===== config.mk =====
export PLATFORM = ihp-sg13g2
export DESIGN_NAME = pc_fetch_unit
export DESIGN_NICKNAME = d
export VERILOG_FILES = /design/src/rtl/pc_fetch_unit.sv
export SDC_FILE = /design/constraint.sdc
export NUM_CORES = 1
export LEC_CHECK = 0
export BUFFER_PORTS_ARGS = -buffer_cell sg13g2_buf_2
export CAP_MARGIN = 20
export CORE_AREA = 18 18 231 234
export CTS_CLUSTER_SIZE = 8
export DETAILED_ROUTE_END_ITERATION = 16
export DIE_AREA = 0 0 249 252
export GPL_ROUTABILITY_DRIVEN = 0
export PLACE_DENSITY = 0.94
export SLEW_MARGIN = 25
export SYNTH_ARGS = -nofsm -noshare
export SYNTH_HDL_FRONTEND = slang
export SYNTH_SLANG_ARGS = --single-unit

===== constraint.sdc =====
create_clock -name clk -period 3.8 [get_ports clk]
set_clock_uncertainty 0.2 [all_clocks]
set_input_delay 0 -clock clk [delete_from_list [all_inputs] [get_ports clk]]
set_output_delay 0 -clock clk [all_outputs]
set_load 0.005 [all_outputs]

===== src/rtl/pc_fetch_unit.sv =====
// Fetch program counter with variable-width advance, prioritised redirects
// and a circular return-address stack for call/return prediction.
module pc_fetch_unit #(
  parameter int              XLEN         = 32,
  parameter int              FETCH_WIDTH  = 2,
  parameter logic [XLEN-1:0] RESET_VECTOR = 32'h0000_0000,
  parameter int              RAS_DEPTH    = 8,
  localparam int             CW           = $clog2(FETCH_WIDTH + 1),
  localparam int             RW           = $clog2(RAS_DEPTH)
) (
  input  logic            clk,
  input  logic            reset,
  input  logic [CW-1:0]   advance,
  input  logic            stall,
  input  logic            rob_jmp_write,
  input  logic [XLEN-1:0] rob_jmp_address,
  input  logic            pred_jmp_write,
  input  logic [XLEN-1:0] pred_jmp_address,
  input  logic            ras_push,
  input  logic [XLEN-1:0] ras_push_address,
  input  logic            ras_pop,
  input  logic            ras_flush,
  output logic [XLEN-1:0] address,
  output logic            addr_misaligned,
  output logic [XLEN-1:0] ras_top,
  output logic            ras_empty,
  output logic [RW:0]     ras_count
);

  // No handshake: every request input is a single-cycle event sampled at the
  // rising edge; holding one high for N cycles produces N separate events.

  localparam logic [CW-1:0] FW_C     = CW'(FETCH_WIDTH);
  localparam logic [RW-1:0] TP_ONE   = RW'(1);
  localparam logic [RW:0]   CNT_ONE  = (RW + 1)'(1);
  localparam logic [RW:0]   CNT_FULL = (RW + 1)'(RAS_DEPTH);

  // ---------------------------------------------------------------------------
  // Program counter
  // ---------------------------------------------------------------------------
  logic [XLEN-1:0] pc_q, pc_d;
  logic            mis_q, mis_d;
  logic [CW-1:0]   adv_sat;
  logic [XLEN-1:0] pc_step;

  always_comb begin
    adv_sat = (advance > FW_C) ? FW_C : advance;
    pc_step = {{(XLEN - CW - 2){1'b0}}, adv_sat, 2'b00};
  end

  // ROB redirect outranks the predicted jump; either one outranks stall.
  always_comb begin
    pc_d  = pc_q;
    mis_d = mis_q;
    if (rob_jmp_write) begin
      pc_d  = {rob_jmp_address[XLEN-1:2], 2'b00};
      mis_d = |rob_jmp_address[1:0];
    end else if (pred_jmp_write) begin
      pc_d  = {pred_jmp_address[XLEN-1:2], 2'b00};
      mis_d = |pred_jmp_address[1:0];
    end else if (!stall) begin
      pc_d  = pc_q + pc_step;
    end
  end

  always_ff @(posedge clk or posedge reset) begin
    if (reset) begin
      pc_q  <= RESET_VECTOR;
      mis_q <= 1'b0;
    end else begin
      pc_q  <= pc_d;
      mis_q <= mis_d;
    end
  end

  assign address         = pc_q;
  assign addr_misaligned = mis_q;

  // ---------------------------------------------------------------------------
  // Return-address stack
  // ---------------------------------------------------------------------------
  logic [XLEN-1:0] ras_mem [RAS_DEPTH];
  logic [RW-1:0]   tp_q, tp_d;
  logic [RW:0]     cnt_q, cnt_d;
  logic            ras_we;
  logic [RW-1:0]   ras_widx;
  logic            has_entries;

  assign has_entries = (cnt_q != '0);

  // A push paired with a pop on a non-empty stack replaces the top in place.
  always_comb begin
    tp_d     = tp_q;
    cnt_d    = cnt_q;
    ras_we   = 1'b0;
    ras_widx = tp_q + TP_ONE;
    if (ras_flush) begin
      tp_d  = '0;
      cnt_d = '0;
    end else if (ras_push && ras_pop && has_entries) begin
      ras_we   = 1'b1;
      ras_widx = tp_q;
    end else if (ras_push) begin
      ras_we = 1'b1;
      tp_d   = tp_q + TP_ONE;
      cnt_d  = (cnt_q == CNT_FULL) ? cnt_q : cnt_q + CNT_ONE;
    end else if (ras_pop && has_entries) begin
      tp_d  = tp_q - TP_ONE;
      cnt_d = cnt_q - CNT_ONE;
    end
  end

  always_ff @(posedge clk or posedge reset) begin
    if (reset) begin
      tp_q  <= '0;
      cnt_q <= '0;
    end else begin
      tp_q  <= tp_d;
      cnt_q <= cnt_d;
    end
  end

  // Entry storage carries no reset; cnt alone decides which entries are valid.
  always_ff @(posedge clk) begin
    if (ras_we) begin
      ras_mem[ras_widx] <= ras_push_address;
    end
  end

  assign ras_empty = !has_entries;
  assign ras_count = cnt_q;
  assign ras_top   = has_entries ? ras_mem[tp_q] : '0;

endmodule


==> flow_summary.ini, run 1 <==
[cts]
clkTransAtPathRegs_ps = 30
cts_tree = built
cts_buffer_depth = 3
clkLatencyLatePin_ps = 310
root_buffer = buf_8
cts_buffers = 46
post_cts_resized = 0
clock_sinks = 294
h-tree-depth = 3

[synthesis]
synth_top_area_share_pct = 54.7
ys_seq_area_share_pct = 54.7
ys_ff_latch = 294
yosys.area.top_type = dfrbpq_1
ys_warn_count = 1
synth.top_cells.by_area = dfrbpq_1, mux2_1, mux4_1
synth_area_per_cell_um2 = 23.4
ys_types = 35
syn_inst = 1126
synth_area_um2 = 26300

[floorplanning]
die_area_um2 = 62700
start_util_pct = 58.5
rows = 56
tap_cells = 0
io_pins = 176
die_h_um = 252
die_w_um = 249
core_um2 = 45000

[final_layout]
mostFrequentLayoutCells = dfrbpq_1, mux2_1, tiehi
diodes = 0
mostFrequentLayoutCell = dfrbpq_1
fin_area_um2 = 33300
fin_util_pct = 74.1
nNetsFinal = 1808
area_growth_pct = 26.6
drive_above_1_share_pct = 13.6

[worst_hold_path]
hold_class = input port to flip-flop

[sta]
min_period_ps = 2450
fanout_violations = 0
max_freq_ghz = 0.409
setup_tns_ps = 0
max_slew_margin_pct = 72.4
slew_viol_final = 0
finalHoldViolations = 0
rsz0062_at_grt = false
worst_slew_pin_slew_ps = 693
setup_viol = 0
period_share_pct = 64.4

[status]
outcome = finished clean

[route]
vias = 11300
first_pass_iters = 5
drtIter0Drc = 1097
metal4_length_mm = 5.33
vias_per_cell = 6.65
ant_nets = 0
route.metal3.wl_mm = 23.9
wl_mm = 60.9
wire_per_inst_um = 35.8
drt-metal2-wl_mm = 31.6
drc_errors = 0

[power_and_ir_drop]
ir_worst_vdd_mv = 3.05
p_leak_uw = 1.04
power_density_nw_per_um2 = 300

[critical_path]
cp_cell_sequence = or4_1 -> nand2_2 -> xnor2_1 -> nor4_2 -> buf_1 -> buf_1 -> mux2_1
arrival_ps = 2430
cp_slowest_cell = nor4_2
cpMostUsedCell = buf_1
cp_num_buf_inv = 2
cp-start-kind = flip-flop
max_stage_delay_ps = 500
critical-path-top-delay-family = simple AND/OR/NAND/NOR gates
path_max_fanout = 8
cp.required_ps = 3780
end_kind = flip-flop
path_class = flip-flop to flip-flop

[global_route]
grt_pass1_vias = 11600
overflow = 0
grt_max_degree = 9
grt.total_usage_pct = 12.5
grt_pass1_wl_mm = 91.3
antenna_found_initial = 0

[place]
dpl_cell_area_um2 = 29300
portBuffers = 173
dpl.hpwl_mm = 39.3

[run]
maxCapViolations = 0
## area by class of cell
type	count	area [µm²]
Fill cell	1581	11700
Multi-Input combinational cell	696	10700
Clock inverter	1	7.26
Tie cell	258	1870
Timing Repair Buffer	387	4230
Clock buffer	49	2030
Sequential cell	294	14400
Inverter	19	103
## registers in the layout, summed over array words and instances (netlist names)
signal and flops:
addr_misaligned 1, address 30, ras_mem 256, tp_q 3
ras_count 4
## through the flow
step	hold slack [ps]	total power, µW	worst slack, ps	std cells
detailed placement	-19.5	7210	1440	1532
CTS	7.43	9930	1400	1704
finish	81.0	9990	1350	1704
global placement	-29.8	7100	1560	1532
global route	85.8	10300	1210	1704
floorplan	-101	6770	2030	1382
## layer usage
metal / part of all wire (%) / global-route usage [%] / vias up
Metal1: - / - / 5290
Metal2: 52 / 32.6 / 5314
Metal3: 39 / 17.4 / 710
Metal4: 8.8 / 1.59 / 18
Metal5: 0.087 / 0.00553 / -
## power breakdown
group          internal (µW)  switching [µW]  total (µW)
sequential              5460             396        5850
combinational            959             582        1540
clock                   1700             897        2600
total                   8120            1870        9990
## cells in the mapped netlist, drive strengths merged
cell / instances
xor2: 1
inv: 19
nand4: 12
nand3: 16
and2: 5
and3: 2
or2: 3
nor2: 23
and4: 4
a21o: 14
nor4: 9
buf: 115
xnor2: 5
or4: 3
a21oi: 63
nand2: 96
nor2b: 11
a22oi: 34
tielo: 1
mux2: 262
nand2b: 13
a221oi: 7
nor3: 5
dfrbpq: 294
o21ai: 36
tiehi: 1
or3: 5
mux4: 64
nand3b: 3
## kinds of logic after synthesis
kind of cell	synth area share [%]
xor+xnor	0.331
flops	54.7
simple gates	7.13
mux	27.3
compound gates	5.87
buf+inv	4.65
other cells	0.0551
## worst register-to-register path, stage delays in order, from the launching register on
cell and delay (ps):
dfrbpq_1 240, or4_1 280, nand2_2 90, xnor2_1 200
nor4_2 500, buf_1 350, buf_1 260, mux2_1 210
## final timing paths
check                      cells after the start  slack [ps]        endpoint           start
setup / recovery                               7        1350  ras_mem[3][15]    ras_count[2]
hold / removal                                 5          80      address[9]   rob_jmp_write
setup reg to reg                               7        1350  ras_mem[3][15]    ras_count[2]
hold reg to reg                                1         120  ras_mem[6][23]  ras_mem[6][23]
max in group asynchronous                      5        2660     address[19]           reset
min in group asynchronous                      3         180     address[17]           reset
## what timing repair did
| item | in CTS | in global routing |
|---|---|---|
| setup buffers | 0 | 0 |
| hold buffers | 122 | 0 |
| endpoints found under the hold margin | 299 | 0 |
Note: power is estimated with default switching activity, not from simulation.
==> run 2: changes to the inputs <==
CORE_AREA = 18 18 242 245   (was 18 18 231 234)
DIE_AREA = 0 0 260 263   (was 0 0 249 252)
PLACE_DENSITY = 0.9   (was 0.94)
clock period = 2.2 ns   (was 3.8 ns; I/O delays follow)
==> run 2 against run 1 <==
Wire length decreased by 6.7%. Sequential cell count unchanged. Sequential share of layout area decreased by 0.20 points. Total power increased by 72%. Register-to-register slack got worse by 1300 ps.
==> flow_summary.ini, run 2 (synthesis gave the netlist of run 1 again) <==
[status]
outcome = finished clean

[final_layout]
largest-register = ras_mem
mostFrequentLayoutCells = dfrbpq_1, mux2_1, tiehi
drive_above_1_share_pct = 15.1
mostFrequentLayoutCell = dfrbpq_1
nNetsFinal = 1820
fin_cells = 1716
largest_reg_flops = 256
diodes = 0
area_growth_pct = 27.2

[sta]
fanout_violations = 0
setup_viol = 0
slew_viol_final = 0
worst_slew_pin_slew_ps = 505
finalHoldViolations = 0
rsz0062_at_grt = false
min_period_ps = 2170
period_share_pct = 98.6
max_slew_margin_pct = 79.9
max_freq_ghz = 0.461
setup_tns_ps = 0

[power_and_ir_drop]
power.internal_uw = 14000
swShare_pct = 18.3
ir_worst_vdd_mv = 4.15
seqPwrFrac_pct = 58.8
p_sw_uw = 3150
power.share.clock_pct = 26.3
combPwrFrac_pct = 15.0
power_density_nw_per_um2 = 512
p_leak_uw = 1.32

[floorplanning]
rows = 59
tap_cells = 0
die_w_um = 260
start_util_pct = 52.8
core_um2 = 49900
io_pins = 176
die_h_um = 263
die_area_um2 = 68400

[critical_path]
path_max_fanout = 8
r2r_cells = 6
cp-start-kind = input port
r2r_setup_slack_ps = 80
cp.required_ps = 2190
reg2reg_to = address[27]
r2r-start = address[22]
path_class = input port to flip-flop
arrival_ps = 2160
end_kind = flip-flop

[route]
drtIter0Drc = 728
drc_errors = 0
ant_nets = 0
wl_mm = 56.8
first_pass_iters = 5
vias_per_cell = 6.37
vias = 10900
wire_per_inst_um = 33.1

[worst_hold_path]
min_path_cells = 5
hold_class = input port to flip-flop
holdCritStartpoint = advance[1]
whs_endpoint = address[7]

[global_route]
grt_max_degree = 9
overflow = 0
grt.total_usage_pct = 10.7
grt_pass1_vias = 11300
grt_pass1_wl_mm = 86.3
antenna_found_initial = 0

[cts]
h-tree-depth = 3
root_buffer = buf_8
cts_buffer_depth = 3
cts_tree = built
cts_buffers = 46
clock_sinks = 294
clkTransAtPathRegs_ps = 30
clkLatencyLatePin_ps = 310

[place]
dpl.cell_count = 1547
dpl.hpwl_mm = 39.0
portBuffers = 173

[run]
maxCapViolations = 0
run 2: cell types whose count changed in the layout (fill, tap and decap cells not counted):
cell	before	now
buf_1	92	80
dlygate4sd3_1	122	118
buf_8	9	12
buf_4	0	2
buf_2	173	196
run 2: routing by layer:
metal / global-route usage [%] / wire [µm] / up-vias
Metal5: 0 / 51 / -
Metal4: 0.426 / 3050 / 10
Metal3: 15.8 / 23500 / 465
Metal2: 28.2 / 30200 / 5155
Metal1: - / - / 5307
run 2: what timing repair did:
item | CTS | global route
setup buffers | 0 | 1
hold endpoints to repair | 301 | 0
resized for setup | 0 | 5
hold buffers | 118 | 0
setup endpoints to repair | 0 | 20
run 2: power by group through the flow:
| stage | logic, µW | registers [µW] | clock network [µW] |
|---|---|---|---|
| global placement | 2240 | 10100 | 0 |
| global route | 2770 | 10200 | 4720 |
| floorplan | 1870 | 9830 | 0 |
| finish | 2570 | 10100 | 4510 |
| detailed placement | 2320 | 10100 | 0 |
| CTS | 2530 | 10100 | 4510 |
run 2: critical path, stage by stage:
cell and delay [ps]:
buf_2 90, nor2b_1 380, buf_8 190, a22oi_1 60, dlygate4sd3_1 440, a22oi_1 100
dlygate4sd3_1 400, and3_1 130, dlygate4sd3_1 370
run 2: layout make-up:
class	instances	area, µm²
inverters	19	103
clock inverters	1	7.26
multi-input cells	696	10700
repair buffers	399	4390
flip-flops and latches	294	14400
tie cells	258	1870
clock buffers	49	2030
fillers	2018	16400
run 2: worst max-delay path by stage:
stage | start | end | slack [ps] | depth (start not counted)
floorplan | ras_count[2] | ras_mem[1][0] | 430 | 8
global placement | tp_q[0] | ras_mem[0][5] | 340 | 6
finish | pred_jmp_write | address[30] | 30 | 9
global route | pred_jmp_write | address[30] | 6 | 9
CTS | ras_count[2] | ras_top[29] | 20 | 8
detailed placement | ras_count[2] | ras_mem[1][27] | 270 | 7
run 2: per-stage QoR:
step	worst slack [ps]	total power, µW	hold WS (ps)	area [µm²]	util, %
3_3_place_gp	340	12300	-29.1	29500	59.2
6_report	31.0	17200	49.4	33500	67.2
2_1_floorplan	430	11700	-101	28200	-
5_1_grt	6.01	17700	30.9	33500	67.2
3_5_place_dp	270	12400	-26.7	29500	59.2
4_1_cts	19.4	17100	3.23	33500	67.1
==> run 3: changes to the inputs <==
REMOVE_ABC_BUFFERS = 1   (was unset)
==> run 3 against run 2 <==
Maximum frequency rose by 2.0%. Sequential share of layout area about the same. Critical path depth decreased by 3. Worst hold slack improved by 1.6 ps. Global-route usage increased by 0.33 points. Sequential cell count is the same. Final area is essentially flat. Setup slack improved by 43 ps. Clock power hardly changed. Critical path type is now flip-flop to flip-flop. Critical endpoint is now address[17]. Highest routed layer unchanged.
==> flow_summary.ini, run 3 (synthesis gave the netlist of run 1 again) <==
[cts]
cts_tree = built
clkTransAtPathRegs_ps = 30
cts_buffer_depth = 3
cts_buffers = 46
h-tree-depth = 3
clkLatencyLatePin_ps = 300
root_buffer = buf_8
clock_sinks = 294

[route]
wl_mm = 58.1
wire_per_inst_um = 33.8
vias = 11000
ant_nets = 0
vias_per_cell = 6.42
drc_errors = 0
first_pass_iters = 5
drtIter0Drc = 716

[power_and_ir_drop]
p_leak_uw = 1.32
power_density_nw_per_um2 = 515
ir_worst_vdd_mv = 6.76
design_power_total_uw = 17300

[sta]
whs_ps = 51.0
setup_viol = 0
rsz0062_at_grt = false
min_period_ps = 2130
worst_slew_pin_slew_ps = 472
finalHoldViolations = 0
max_slew_margin_pct = 81.2
max_freq_ghz = 0.470
slew_viol_final = 0
period_share_pct = 96.6
fanout_violations = 0
setup_tns_ps = 0

[final_layout]
fin_util_pct = 67.2
mostFrequentLayoutCell = dfrbpq_1
largest_reg_flops = 256
largest-register = ras_mem
diodes = 0
fin_area_um2 = 33500
nNetsFinal = 1822
nFillCells = 1994
mostFrequentLayoutCells = dfrbpq_1, mux2_1, tiehi
multi_input_comb_area_um2 = 10700
seqCellArea_um2 = 14400
area_growth_pct = 27.2
drive_above_1_share_pct = 14.5

[critical_path]
cp-start-kind = flip-flop
path_class = flip-flop to flip-flop
path_max_fanout = 5
cp.required_ps = 2180
end_kind = flip-flop
arrival_ps = 2110
r2r_setup_slack_ps = 70

[floorplanning]
tap_cells = 0
start_util_pct = 52.8
die_w_um = 260
rows = 59
core_um2 = 49900
die_h_um = 263
die_area_um2 = 68400
io_pins = 176

[place]
dpl_cell_area_um2 = 29500
portBuffers = 173
dpl.hpwl_mm = 38.1

[worst_hold_path]
hold_class = input port to flip-flop

[global_route]
use_metal2_pct = 30.1
grtUsagemetal4_pct = 0.452
antenna_found_initial = 0
grt_max_degree = 9
grt_pass1_vias = 11400
overflow = 0
grt_pass1_wl_mm = 88.6
grt_use_metal3_pct = 15.5
grt-busiest-layer = Metal2
grt.total_usage_pct = 11.1

[run]
maxCapViolations = 0

[status]
outcome = finished clean
## run 3: cell types whose count changed in the layout (fill, tap and decap cells not counted), sizes merged
cell         delta
buf             -2
dlygate4sd3     +4
## run 3: timing repair
item / CTS / global route
endpoints found under the hold margin: 302 / 0
resized for setup: 0 / 2
endpoints found under the setup margin: 0 / 16
setup buffers: 0 / 3
hold buffers: 122 / 0
## run 3: path summary, 6_finish.rpt
path | cells after the start | to | startpoint
worst max-delay path | 6 | address[17] | address[6]
worst min-delay path | 6 | address[9] | advance[1]
worst max register to register | 6 | address[17] | address[6]
worst min register to register | 1 | ras_mem[3][17] | ras_mem[3][17]
max in group asynchronous | 5 | tp_q[0] | reset
min in group asynchronous | 3 | address[7] | reset
## run 3: through the flow
stage | cells | setup slack, ps
global route | 1718 | 0.351
CTS | 1715 | 67.6
global placement | 1543 | 325
floorplan | 1267 | -2070
detailed placement | 1543 | 265
finish | 1718 | 74.2
## run 3: where the power goes
group          switching (µW)  internal [µW]
sequential                672           9430
combinational             972           1650
clock                    1590           2940
total                    3240          14000
## run 3: layer usage
| metal | vias to the layer above | wire length (µm) |
|---|---|---|
| Metal1 | 5319 | - |
| Metal2 | 5271 | 32100 |
| Metal3 | 428 | 23300 |
| Metal4 | 3 | 2730 |
| Metal5 | - | 30 |
## run 3: worst max-delay path, cell delays in order, from the launching register on
cell and delay [ps]:
dfrbpq_1 220, nand4_1 290, nor2_1 300, nand3_1 340, mux2_1 190, a21o_1 110, dlygate4sd3_1 370
## run 3: area by class of cell
| cell class | count | share of cell area, % |
|---|---|---|
| Clock inverter | 1 | 0.0217 |
| Tie cell | 258 | 5.59 |
| Timing Repair Buffer | 401 | 13.1 |
| Inverter | 19 | 0.309 |
| Multi-Input combinational cell | 696 | 31.9 |
| Clock buffer | 49 | 6.05 |
| Sequential cell | 294 | 43.0 |
